## src/rtl/eth_pcs_block_sync.sv

```systemverilog
// 64b/66b block lock state machine.
// Watches the 2-bit sync header of each received block, declares block lock
// after a full window of clean headers, and asks the RX gearbox to slip one
// bit whenever alignment looks wrong.
module eth_pcs_block_sync #(
  parameter int SH_CNT_MAX     = 64,  // headers per test window
  parameter int SH_INVALID_MAX = 16,  // invalid headers per window that break lock
  parameter int SLIP_WAIT      = 4    // header events ignored after a slip (>= 1)
) (
  input  logic       i_clk,
  input  logic       i_reset_n,
  input  logic       i_clk_en,
  input  logic       i_hdr_valid,
  input  logic [1:0] i_hdr,
  output logic       o_slip,
  output logic       o_block_lock,
  output logic       o_hdr_err
);

  localparam int CNT_W  = $clog2(SH_CNT_MAX + 1);
  localparam int INV_W  = $clog2(SH_INVALID_MAX + 1);
  localparam int WAIT_W = $clog2(SLIP_WAIT + 1);

  localparam logic [CNT_W-1:0]  CNT_LAST  = CNT_W'(SH_CNT_MAX);
  localparam logic [INV_W-1:0]  INV_LAST  = INV_W'(SH_INVALID_MAX);
  localparam logic [WAIT_W-1:0] WAIT_LAST = WAIT_W'(SLIP_WAIT);

  typedef enum logic [1:0] {
    LOCK_INIT,
    RESET_CNT,
    TEST_SH,
    SLIP
  } state_t;

  state_t              state, state_n;
  logic [CNT_W-1:0]    sh_cnt, sh_cnt_n;
  logic [INV_W-1:0]    sh_invalid_cnt, sh_invalid_cnt_n;
  logic [WAIT_W-1:0]   wait_cnt, wait_cnt_n;
  logic                lock_n, slip_n, hdr_err_n;

  logic hdr_event;
  logic hdr_ok;

  // A header only counts on an enabled cycle; 01 and 10 are the legal headers.
  assign hdr_event = i_clk_en & i_hdr_valid;
  assign hdr_ok    = (i_hdr == 2'b01) || (i_hdr == 2'b10);

  // Next-state, counter and output decisions for the lock state machine.
  always_comb begin
    // NOTE: every signal written here gets a default first so no path leaves
    // it unassigned, which would otherwise infer a latch.
    state_n          = state;
    sh_cnt_n         = sh_cnt;
    sh_invalid_cnt_n = sh_invalid_cnt;
    wait_cnt_n       = wait_cnt;
    lock_n           = o_block_lock;
    slip_n           = 1'b0;
    hdr_err_n        = 1'b0;

    unique case (state)
      LOCK_INIT: begin
        lock_n = 1'b0;
        if (i_clk_en) state_n = RESET_CNT;
      end

      RESET_CNT: begin
        // Headers arriving in this cycle are deliberately not counted.
        if (i_clk_en) begin
          sh_cnt_n         = '0;
          sh_invalid_cnt_n = '0;
          wait_cnt_n       = '0;
          state_n          = TEST_SH;
        end
      end

      TEST_SH: begin
        if (hdr_event) begin
          sh_cnt_n = sh_cnt + 1'b1;
          if (hdr_ok) begin
            // Window complete: only a spotless window grants lock.
            if (sh_cnt_n == CNT_LAST) begin
              state_n = RESET_CNT;
              if (sh_invalid_cnt == '0) lock_n = 1'b1;
            end
          end else begin
            hdr_err_n        = 1'b1;
            sh_invalid_cnt_n = sh_invalid_cnt + 1'b1;
            // Unlocked: any bad header means wrong alignment. Locked: only a
            // burst of SH_INVALID_MAX in one window does. Slip wins over the
            // window ending on the same header.
            if (!o_block_lock || sh_invalid_cnt_n == INV_LAST) begin
              state_n    = SLIP;
              lock_n     = 1'b0;
              slip_n     = 1'b1;
              wait_cnt_n = '0;
            end else if (sh_cnt_n == CNT_LAST) begin
              state_n = RESET_CNT;
            end
          end
        end
      end

      SLIP: begin
        // Give the gearbox time to settle before judging headers again.
        if (hdr_event) begin
          wait_cnt_n = wait_cnt + 1'b1;
          if (wait_cnt_n == WAIT_LAST) begin
            state_n    = RESET_CNT;
            wait_cnt_n = '0;
          end
        end
      end

      default: state_n = LOCK_INIT;
    endcase
  end

  // State, counters and registered outputs; pulses clear on any cycle without a trigger.
  always_ff @(posedge i_clk or negedge i_reset_n) begin
    if (!i_reset_n) begin
      state          <= LOCK_INIT;
      sh_cnt         <= '0;
      sh_invalid_cnt <= '0;
      wait_cnt       <= '0;
      o_block_lock   <= 1'b0;
      o_slip         <= 1'b0;
      o_hdr_err      <= 1'b0;
    end else begin
      // NOTE: non-blocking assignments so every register samples the values
      // computed before this edge, independent of statement order.
      state          <= state_n;
      sh_cnt         <= sh_cnt_n;
      sh_invalid_cnt <= sh_invalid_cnt_n;
      wait_cnt       <= wait_cnt_n;
      o_block_lock   <= lock_n;
      o_slip         <= slip_n;
      o_hdr_err      <= hdr_err_n;
    end
  end

endmodule

```

## config.mk

```make
export PLATFORM = ihp-sg13g2
export DESIGN_NAME = eth_pcs_block_sync
export DESIGN_NICKNAME = d
export VERILOG_FILES = /design/src/rtl/eth_pcs_block_sync.sv
export SDC_FILE = /design/constraint.sdc
export NUM_CORES = 1
export LEC_CHECK = 0
export BUFFER_PORTS_ARGS = -buffer_cell sg13g2_buf_2
export CORE_MARGIN = 20
export CORE_UTILIZATION = 35
export CTS_BUF_LIST = sg13g2_buf_8
export DETAILED_ROUTE_END_ITERATION = 8
export SLEW_MARGIN = 20
export SYNTH_ARGS = -nofsm -noshare
export SYNTH_HDL_FRONTEND = slang
export SYNTH_SLANG_ARGS = --single-unit
```

## constraint.sdc

```tcl
create_clock -name i_clk -period 1.45 [get_ports i_clk]
set_clock_uncertainty 0.2 [all_clocks]
set_input_delay 0.29 -clock i_clk [delete_from_list [all_inputs] [get_ports i_clk]]
set_output_delay 0.29 -clock i_clk [all_outputs]
set_load 0.02 [all_outputs]
```

==> flow_summary_export.csv, run 1 <==
group,metric,value,unit
final_layout,nets,151,
sta,finalCriticalPeriod,1.294,ns
floorplan,fp.dieH,114.5,µm
drt,vias,953,
sta,drv_slew,0,
global_route,track_usage,0.03958,
placed_design,place_congestion,0.4724,
floorplan,io_pins,9,
final_layout,areaGrowthSynthToFinish,11.01,%
critical_path,path_class,"reg -> reg",
critical_path,cp_max_fo,7,
clock_tree,cts_sinks,20,
logic_synthesis,yosysUniqueCellTypes,25,
clock_tree,post-cts-setup-buffers,0,
final_layout,diodes,0,
critical_path,critPathLaunchType,"register",
drt,drt_iter0_drc,102,
pwr,ir_drop,0.009965,V
global_route,gr-usage-metal3,0.06282,
sta,finalCritPeriodShare,0.8926,
sta,fmax,772.7,MHz
drt,remaining_drc_errors,0,
drt,post_drt_wl_per_cell,23.55,µm
logic_synthesis,yosysWarnings,1,
drt,viasPerCell,6.664,
floorplan,die_x,114.5,µm
logic_synthesis,synthMuxAreaShare,0,
logic_synthesis,ys_top_cells_by_count,"20 x dfrbpq_1, 20 x o21ai_1, 14 x nand2_1",
logic_synthesis,synth_comb_area_leader,"simple AND/OR/NAND/NOR gates",
sta,hold_viol_final,0,
drt,drt_wl_total,3367,µm
clock_tree,ctsResizeCount,0,
logic_synthesis,synth-seq-cells,20,
placed_design,dpl.hpwl,2501,µm
clock_tree,clk_path_buf_depth,2,
global_route,grt_pass1_vias,928,
clock_tree,insertion_delay,0.14,ns
sta,setup_tns,0,ns
clock_tree,numCtsBuffers,5,
global_route,grt_start_max_net_pins,9,
pwr,p_leak,206.8,nW
sta,rsz0062_at_grt,"no",
critical_path,crit_arrival,1.12,ns
global_route,use_metal2,0.1001,
run_status,status,"completed",
logic_synthesis,yosys.area.top_type_share,0.5037,
floorplan,fp.coreArea,5309,µm²
logic_synthesis,syn_nets,131,
logic_synthesis,postSynthCellCount,125,
pwr,power.density,784.2,nW/µm²
logic_synthesis,synth_compound_area_frac,0.1856,
drt,ant_nets,0,
drt,wl_metal3,1476,µm
global_route,grt-busiest-layer,"Metal2",
floorplan,start_util,0.3664,
logic_synthesis,yosys.area_share.simple,0.2603,
drt,dr.pass1.iters,4,
sta,drv_fanout,0,
placed_design,numPortBuffers,8,
clock_tree,htreeDepth,2,
sta,worst-slew-pin-transition,0.2393,ns
logic_synthesis,seq_area_frac_synth,0.5037,
global_route,grt_use_metal4,0,
sta,setup_violations,0,
clock_tree,clock-root-buffer,"buf_8",
floorplan,die_area,13120,µm²
worst_hold_path,hold_path.class,"reg -> reg",
logic_synthesis,netlist_area,1945,µm²
clock_tree,cts_tree,"built",
global_route,grt-ovfl-total,0,
logic_synthesis,syn_avg_cell_area,15.56,µm²
pwr,p_total,1.693,mW
drt,wl_metal2,1783,µm
critical_path,crit_required,1.27,ns
logic_synthesis,synth_xor_area_frac,0.01493,
floorplan,rows,19,
clock_tree,path_clk_slew,0.03,ns
logic_synthesis,synth_area_leaders,"dfrbpq_1 50%, o21ai_1 9.3%, nand2_1 5.2%",
floorplan,num_tap_cells,0,
job,drv_cap,0,
sta,slew_headroom,0.9046,
clock_tree,ctsHoldBuffers,0,
final_layout,final_util,0.4067,
drt,wl_metal4,106,µm
logic_synthesis,yosysTopAreaCell,"dfrbpq_1",
critical_path,endpoint_kind,"register",
global_route,antenna_found_initial,0,
final_layout,drive_above_1_share,0.1189,
global_route,grt_pass1_wl,5558,µm
logic_synthesis,ys.flop_type,"dfrbpq_1",
==> registers in the layout, summed over array words and instances (netlist names) <==
name            count
state               2
wait_cnt            3
sh_invalid_cnt      5
o_hdr_err           1
sh_cnt              7
o_block_lock        1
o_slip              1
==> per-layer routing <==
metal	vias up	share of wire
Metal1	491	-
Metal2	438	0.53
Metal3	24	0.44
Metal4	0	0.031
Metal5	-	0
==> logic make-up after synthesis <==
family / Yosys count
xor+xnor: 2
compound gates: 37
buf+inv: 9
simple gates: 57
flops: 20
==> metrics by stage <==
stage	instances	setup WS, ns	cell area [µm²]	hold WS (ns)
final	143	0.1558	2159	0.07152
after global routing	143	0.07866	2159	0.09035
after CTS	143	0.1614	2159	0.07305
after detailed placement	138	0.1647	2041	0.06581
after global placement	138	0.1922	2041	0.06387
after floorplan	125	0.2380	1945	0.04983
==> path summary, 6_finish.rpt <==
check	cells past startpoint	startpoint	end	slack [ns]
min reg2reg	2	wait_cnt[2]	wait_cnt[2]	0.07
min in group asynchronous	1	i_reset_n	wait_cnt[2]	0.21
max	5	sh_cnt[0]	state[1]	0.16
max in group asynchronous	2	i_reset_n	o_hdr_err	0.55
max reg2reg	5	sh_cnt[0]	state[1]	0.16
min	2	wait_cnt[2]	wait_cnt[2]	0.07
==> area by class of cell <==
| cell class | count | area, µm² |
|---|---|---|
| clock buffers | 5 | 117.9 |
| fillers | 329 | 3150 |
| inverters | 6 | 32.66 |
| multi-input cells | 96 | 896.3 |
| flip-flops and latches | 20 | 979.8 |
| repair buffers | 16 | 132.5 |
==> cell usage in the layout (no fill, tap or decap), types with 3 or more instances in the layout <==
master / count
a21oi_1: 10
nor2_1: 12
buf_8: 5
nand2_1: 14
nand3_1: 11
a21o_1: 5
dfrbpq_1: 20
inv_1: 6
nand2b_1: 5
buf_1: 7
buf_2: 9
and2_1: 3
o21ai_1: 20
==> power by group <==
part / switching [mW] / total, mW / internal (mW)
Combinational: 0.181 / 0.314 / 0.133
Sequential: 0.0866 / 0.984 / 0.897
Clock: 0.142 / 0.395 / 0.254
==> critical path, stage by stage (launching register included) <==
cell,delay [ns]
dfrbpq_1,0.24
and4_1,0.25
nand3_1,0.15
nor2_2,0.14
and3_1,0.15
o21ai_1,0.05
Note: power is estimated with default switching activity, not from simulation.
==> run 2: changes to the inputs <==
--- a/config.mk
+++ b/config.mk
@@ -7,9 +7,10 @@
 export LEC_CHECK = 0
 export BUFFER_PORTS_ARGS = -buffer_cell sg13g2_buf_2
 export CORE_MARGIN = 20
-export CORE_UTILIZATION = 35
+export CORE_UTILIZATION = 45
 export CTS_BUF_LIST = sg13g2_buf_8
 export DETAILED_ROUTE_END_ITERATION = 8
+export SETUP_SLACK_MARGIN = 0.4
 export SLEW_MARGIN = 20
 export SYNTH_ARGS = -nofsm -noshare
 export SYNTH_HDL_FRONTEND = slang
==> constraint.sdc (replaced) <==
create_clock -name i_clk -period 1.3 [get_ports i_clk]
set_clock_uncertainty 0.2 [all_clocks]
set_input_delay 0.26 -clock i_clk [delete_from_list [all_inputs] [get_ports i_clk]]
set_output_delay 0.26 -clock i_clk [all_outputs]
set_load 0.02 [all_outputs]
==> flow_summary_export.csv, run 2 (same netlist as run 1, synthesis figures left out) <==
group,metric,value,unit
sta,finalCritPeriodShare,0.8923,
final_layout,diodes,0,
sta,setup_ws,0.1400,ns
global_route,antenna_found_initial,0,
placed_design,dpl.hpwl,2356,µm
floorplan,die_x,105.7,µm
drt,vias,1077,
final_layout,final_area,2609,µm²
drt,dr.pass1.iters,4,
final_layout,nFillCells,206,
final_layout,largest_reg_flops,7,
global_route,gr-usage-metal3,0.07339,
global_route,grt_start_max_net_pins,9,
critical_path,cp_max_fo,4,
final_layout,nets,188,
clock_tree,clk_path_buf_depth,2,
drt,post_drt_wl_per_cell,21.24,µm
placed_design,numPortBuffers,8,
clock_tree,cts_tree,"built",
sta,drv_slew,0,
sta,finalCriticalPeriod,1.160,ns
global_route,grt-busiest-layer,"Metal2",
critical_path,endpoint_kind,"register",
floorplan,io_pins,9,
critical_path,crit_required,1.12,ns
placed_design,place_congestion,0.4901,
final_layout,areaGrowthSynthToFinish,34.14,%
global_route,grt_use_metal4,0,
job,drv_cap,0,
final_layout,final_common_cell,"buf_1",
clock_tree,clock-root-buffer,"buf_8",
critical_path,crit_arrival,0.98,ns
floorplan,rows,16,
global_route,grt_pass1_wl,6076,µm
final_layout,biggestRegsByFlops,"sh_cnt: 7 flops, sh_invalid_cnt: 5 flops, wait_cnt: 3 flops",
pwr,pwr-share-seq,0.524,
placed_design,dp.cells,142,
sta,setup_tns,0,ns
global_route,grt-ovfl-total,0,
clock_tree,insertion_delay,0.14,ns
pwr,power.density,796.0,nW/µm²
pwr,ir_drop,0.007708,V
floorplan,num_tap_cells,0,
sta,drv_fanout,0,
sta,setup_violations,0,
drt,viasPerCell,5.918,
worst_hold_path,hold_path.class,"reg -> reg",
floorplan,start_util,0.4926,
sta,hold_viol_final,0,
pwr,pwr-share-comb,0.257,
global_route,grt_pass1_vias,1065,
sta,worst-slew-pin-transition,0.2416,ns
run_status,status,"completed",
clock_tree,htreeDepth,2,
pwr,swShare,0.2565,
critical_path,path_class,"in -> reg",
floorplan,fp.coreArea,3948,µm²
floorplan,fp.dieH,105.7,µm
drt,drt_wl_total,3865,µm
drt,remaining_drc_errors,0,
clock_tree,numCtsBuffers,5,
critical_path,critPathLaunchType,"input port",
final_layout,final_cells,182,
global_route,track_usage,0.05050,
sta,fmax,862.0,MHz
pwr,p_int,1.544,mW
clock_tree,path_clk_slew,0.03,ns
clock_tree,cts_sinks,20,
sta,slew_headroom,0.9036,
placed_design,dp_slack,0.04687,ns
drt,drt_iter0_drc,60,
drt,ant_nets,0,
pwr,clockPowerShare,0.219,
sta,hold-worst-slack,0.07230,ns
final_layout,final_cell_mix,"41 x buf_1, 20 x o21ai_1, 12 x nand2_1, 11 x nand3_1, 11 x dfrbpq_2",
floorplan,die_area,11180,µm²
placed_design,placed_area,2092,µm²
final_layout,regMostFlops,"sh_cnt",
sta,rsz0062_at_grt,"yes",
pwr,power.switching,0.5327,mW
final_layout,drive_above_1_share,0.2308,
pwr,p_leak,98.60,nW
global_route,use_metal2,0.1370,
[run 2: changes by cell type in the layout (fill, tap and decap cells not counted), moves of 3 or more]
cell,previous run,this run
buf_1,7,41
buf_8,5,8
dfrbpq_1,20,9
dfrbpq_2,0,11
nor2_1,12,8
nor2_2,1,5
[run 2: area by class of cell]
cell class	instances	area, µm²	area share
timing repair buffer	53	491.7	0.1885
clock inverter	2	10.89	0.004172
inverter	6	32.66	0.01252
multi-input combinational	96	956.2	0.3665
sequential	20	999.7	0.3832
clock buffer	5	117.9	0.04520
[run 2: power by group through the flow]
| stage | clock (mW) | combinational (mW) | sequential (mW) |
|---|---|---|---|
| 2_1_floorplan | 0 | 0.353 | 1.08 |
| 3_3_place_gp | 0 | 0.347 | 1.11 |
| 3_5_place_dp | 0 | 0.354 | 1.12 |
| 4_1_cts | 0.462 | 0.466 | 1.09 |
| 5_1_grt | 0.489 | 0.587 | 1.10 |
| 6_report | 0.455 | 0.533 | 1.09 |
[run 2: final timing paths]
check | start | endpoint | slack, ns | cells after the start
setup / recovery | i_hdr[1] | sh_invalid_cnt[0] | 0.14 | 6
hold / removal | wait_cnt[2] | wait_cnt[2] | 0.07 | 2
setup reg to reg | sh_invalid_cnt[2] | o_block_lock | 0.15 | 6
hold reg to reg | wait_cnt[2] | wait_cnt[2] | 0.07 | 2
max in group asynchronous | i_reset_n | sh_invalid_cnt[2] | 0.49 | 2
min in group asynchronous | i_reset_n | sh_invalid_cnt[0] | 0.12 | 1
[run 2: through the flow]
| stage | utilization | total power [mW] |
|---|---|---|
| floorplan | - | 1.435 |
| global placement | 0.5299 | 1.459 |
| detailed placement | 0.5299 | 1.474 |
| CTS | 0.6250 | 2.019 |
| global route | 0.6608 | 2.175 |
| finish | 0.6608 | 2.077 |
[run 2: worst max-delay path: stages]
cell and delay (ns):
buf_16 0.06, xnor2_1 0.12, buf_2 0.12, o21ai_1 0.21, buf_1 0.12, a21o_1 0.09
[run 2: layer usage]
layer / wire length (µm) / up-vias
Metal3: 1565 / 20
Metal4: 94 / 0
Metal1: - / 567
Metal5: 0 / -
Metal2: 2205 / 490
[run 2: timing repair]
action | 4_1_cts | 5_1_grt
pin swaps | 17 | 10
resized for setup | 13 | 7
setup endpoints to repair | 21 | 21
hold buffers | 0 | 0
setup buffers | 21 | 12
==> run 3: changes to the inputs <==
--- a/config.mk
+++ b/config.mk
@@ -6,7 +6,7 @@
 export NUM_CORES = 1
 export LEC_CHECK = 0
 export BUFFER_PORTS_ARGS = -buffer_cell sg13g2_buf_2
-export CORE_MARGIN = 20
+export CORE_MARGIN = 35
 export CORE_UTILIZATION = 45
 export CTS_BUF_LIST = sg13g2_buf_8
 export DETAILED_ROUTE_END_ITERATION = 8
==> flow_summary_export.csv, run 3 (same netlist as run 1, synthesis figures left out) <==
group,metric,value,unit
critical_path,reg2reg_from,"state[1]",
drt,remaining_drc_errors,0,
sta,finalCriticalPeriod,1.166,ns
sta,finalCritPeriodShare,0.8972,
pwr,p_leak,100.8,nW
worst_hold_path,hold-path-cell-count,2,
clock_tree,clk_path_buf_depth,2,
floorplan,num_tap_cells,0,
final_layout,drive_above_1_share,0.2678,
global_route,grt_pass1_vias,1051,
sta,setup_tns,0,ns
drt,dr.pass1.iters,4,
critical_path,path_class,"reg -> reg",
global_route,grt_start_max_net_pins,8,
floorplan,io_pins,9,
run_status,status,"completed",
global_route,grt-ovfl-total,0,
final_layout,final_cell_mix,"37 x buf_1, 20 x o21ai_1, 11 x nand3_1, 11 x nand2_1, 11 x dfrbpq_2",
clock_tree,insertion_delay,0.14,ns
sta,worst-slew-pin-transition,0.2822,ns
final_layout,largest_reg_flops,7,
critical_path,endpoint_kind,"register",
floorplan,die_area,18430,µm²
floorplan,rows,16,
floorplan,die_x,135.7,µm
clock_tree,cts_tree,"built",
sta,hold-worst-slack,0.07153,ns
sta,drv_fanout,0,
drt,wl_metal2,2102,µm
drt,ant_nets,0,
drt,viasPerCell,6.071,
worst_hold_path,hold_path.class,"reg -> reg",
drt,drt_iter0_drc,80,
drt,drt_wl_total,3924,µm
placed_design,numPortBuffers,8,
placed_design,place_congestion,0.4763,
critical_path,critPathLaunchType,"register",
critical_path,crit_arrival,0.98,ns
sta,setup_violations,0,
floorplan,start_util,0.4926,
drt,wl_metal3,1673,µm
final_layout,final_common_cell,"buf_1",
drt,post_drt_wl_per_cell,21.44,µm
clock_tree,numCtsBuffers,5,
drt,top_layer_used,"Metal4",
drt,wl_metal4,148,µm
critical_path,crit_required,1.12,ns
final_layout,biggestRegsByFlops,"sh_cnt: 7 flops, sh_invalid_cnt: 5 flops, wait_cnt: 3 flops",
global_route,track_usage,0.03016,
floorplan,fp.dieH,135.7,µm
floorplan,fp.coreArea,3948,µm²
final_layout,nets,188,
clock_tree,path_clk_slew,0.03,ns
placed_design,dpl.hpwl,2594,µm
pwr,power.density,795.5,nW/µm²
critical_path,cp_max_fo,7,
drt,vias,1111,
clock_tree,htreeDepth,2,
critical_path,rr_endpoint,"sh_invalid_cnt[4]",
final_layout,nFillCells,203,
final_layout,regMostFlops,"sh_cnt",
sta,fmax,857.4,MHz
sta,rsz0062_at_grt,"yes",
sta,hold_viol_final,0,
clock_tree,clock-root-buffer,"buf_8",
sta,slew_headroom,0.8875,
global_route,grt_pass1_wl,6228,µm
worst_hold_path,hold_path_end,"wait_cnt[2]",
sta,drv_slew,0,
job,drv_cap,0,
clock_tree,cts_sinks,20,
clock_tree,ctsHoldBuffers,0,
critical_path,r2r_slack,0.13,ns
final_layout,diodes,0,
worst_hold_path,hold_start,"wait_cnt[2]",
global_route,antenna_found_initial,0,
pwr,ir_drop,0.004002,V
critical_path,ff2ff_path_depth,5,
final_layout,areaGrowthSynthToFinish,33.96,%
-- run 3: final cells by class --
cell class / count / area, µm² / area share
sequential: 20 / 999.7 / 0.3837
timing repair buffer: 53 / 479.0 / 0.1838
inverter: 6 / 32.66 / 0.01253
clock inverter: 3 / 16.33 / 0.006267
multi-input combinational: 96 / 959.8 / 0.3684
clock buffer: 5 / 117.9 / 0.04526
-- run 3: stage by stage --
step / util / std cells / setup slack [ns] / total power [mW] / instance area (µm²)
floorplan: - / 125 / 0.1226 / 1.435 / 2003
global placement: 0.5303 / 142 / 0.05822 / 1.464 / 2094
detailed placement: 0.5303 / 142 / 0.03593 / 1.477 / 2094
CTS: 0.6438 / 178 / 0.1698 / 2.047 / 2542
global route: 0.6599 / 183 / 0.07471 / 2.170 / 2605
finish: 0.6599 / 183 / 0.1336 / 2.073 / 2605
-- run 3: how the worst max path moves through the flow --
stage | start | endpoint | depth (start not counted)
CTS | sh_invalid_cnt[1] | wait_cnt[1] | 5
global route | state[0] | sh_invalid_cnt[4] | 5
finish | state[1] | sh_invalid_cnt[4] | 5
detailed placement | i_hdr[0] | sh_invalid_cnt[4] | 6
global placement | i_hdr[0] | sh_invalid_cnt[3] | 6
floorplan | i_hdr[0] | sh_invalid_cnt[1] | 5
-- run 3: critical path, cell delays in order (launching register included) --
cell,delay [ns]
dfrbpq_2,0.23
nand3b_1,0.14
a21oi_2,0.10
o21ai_1,0.16
o21ai_1,0.15
nand2_1,0.07
-- run 3: per-layer routing --
metal / global-route usage / vias to the layer above
Metal5: 0 / -
Metal4: 0 / 0
Metal3: 0.04784 / 32
Metal2: 0.07570 / 511
Metal1: - / 568
-- run 3: where the power goes --
part / internal, mW / switching, mW / total (mW)
clock: 0.290 / 0.164 / 0.454
sequential: 1.02 / 0.0733 / 1.09
combinational: 0.244 / 0.286 / 0.530
-- run 3: timing repair --
item,4_1_cts,5_1_grt
endpoints found under the setup margin,21,21
pin swaps,23,14
setup buffers,28,5
hold endpoints to repair,0,0
gates resized for setup,17,7
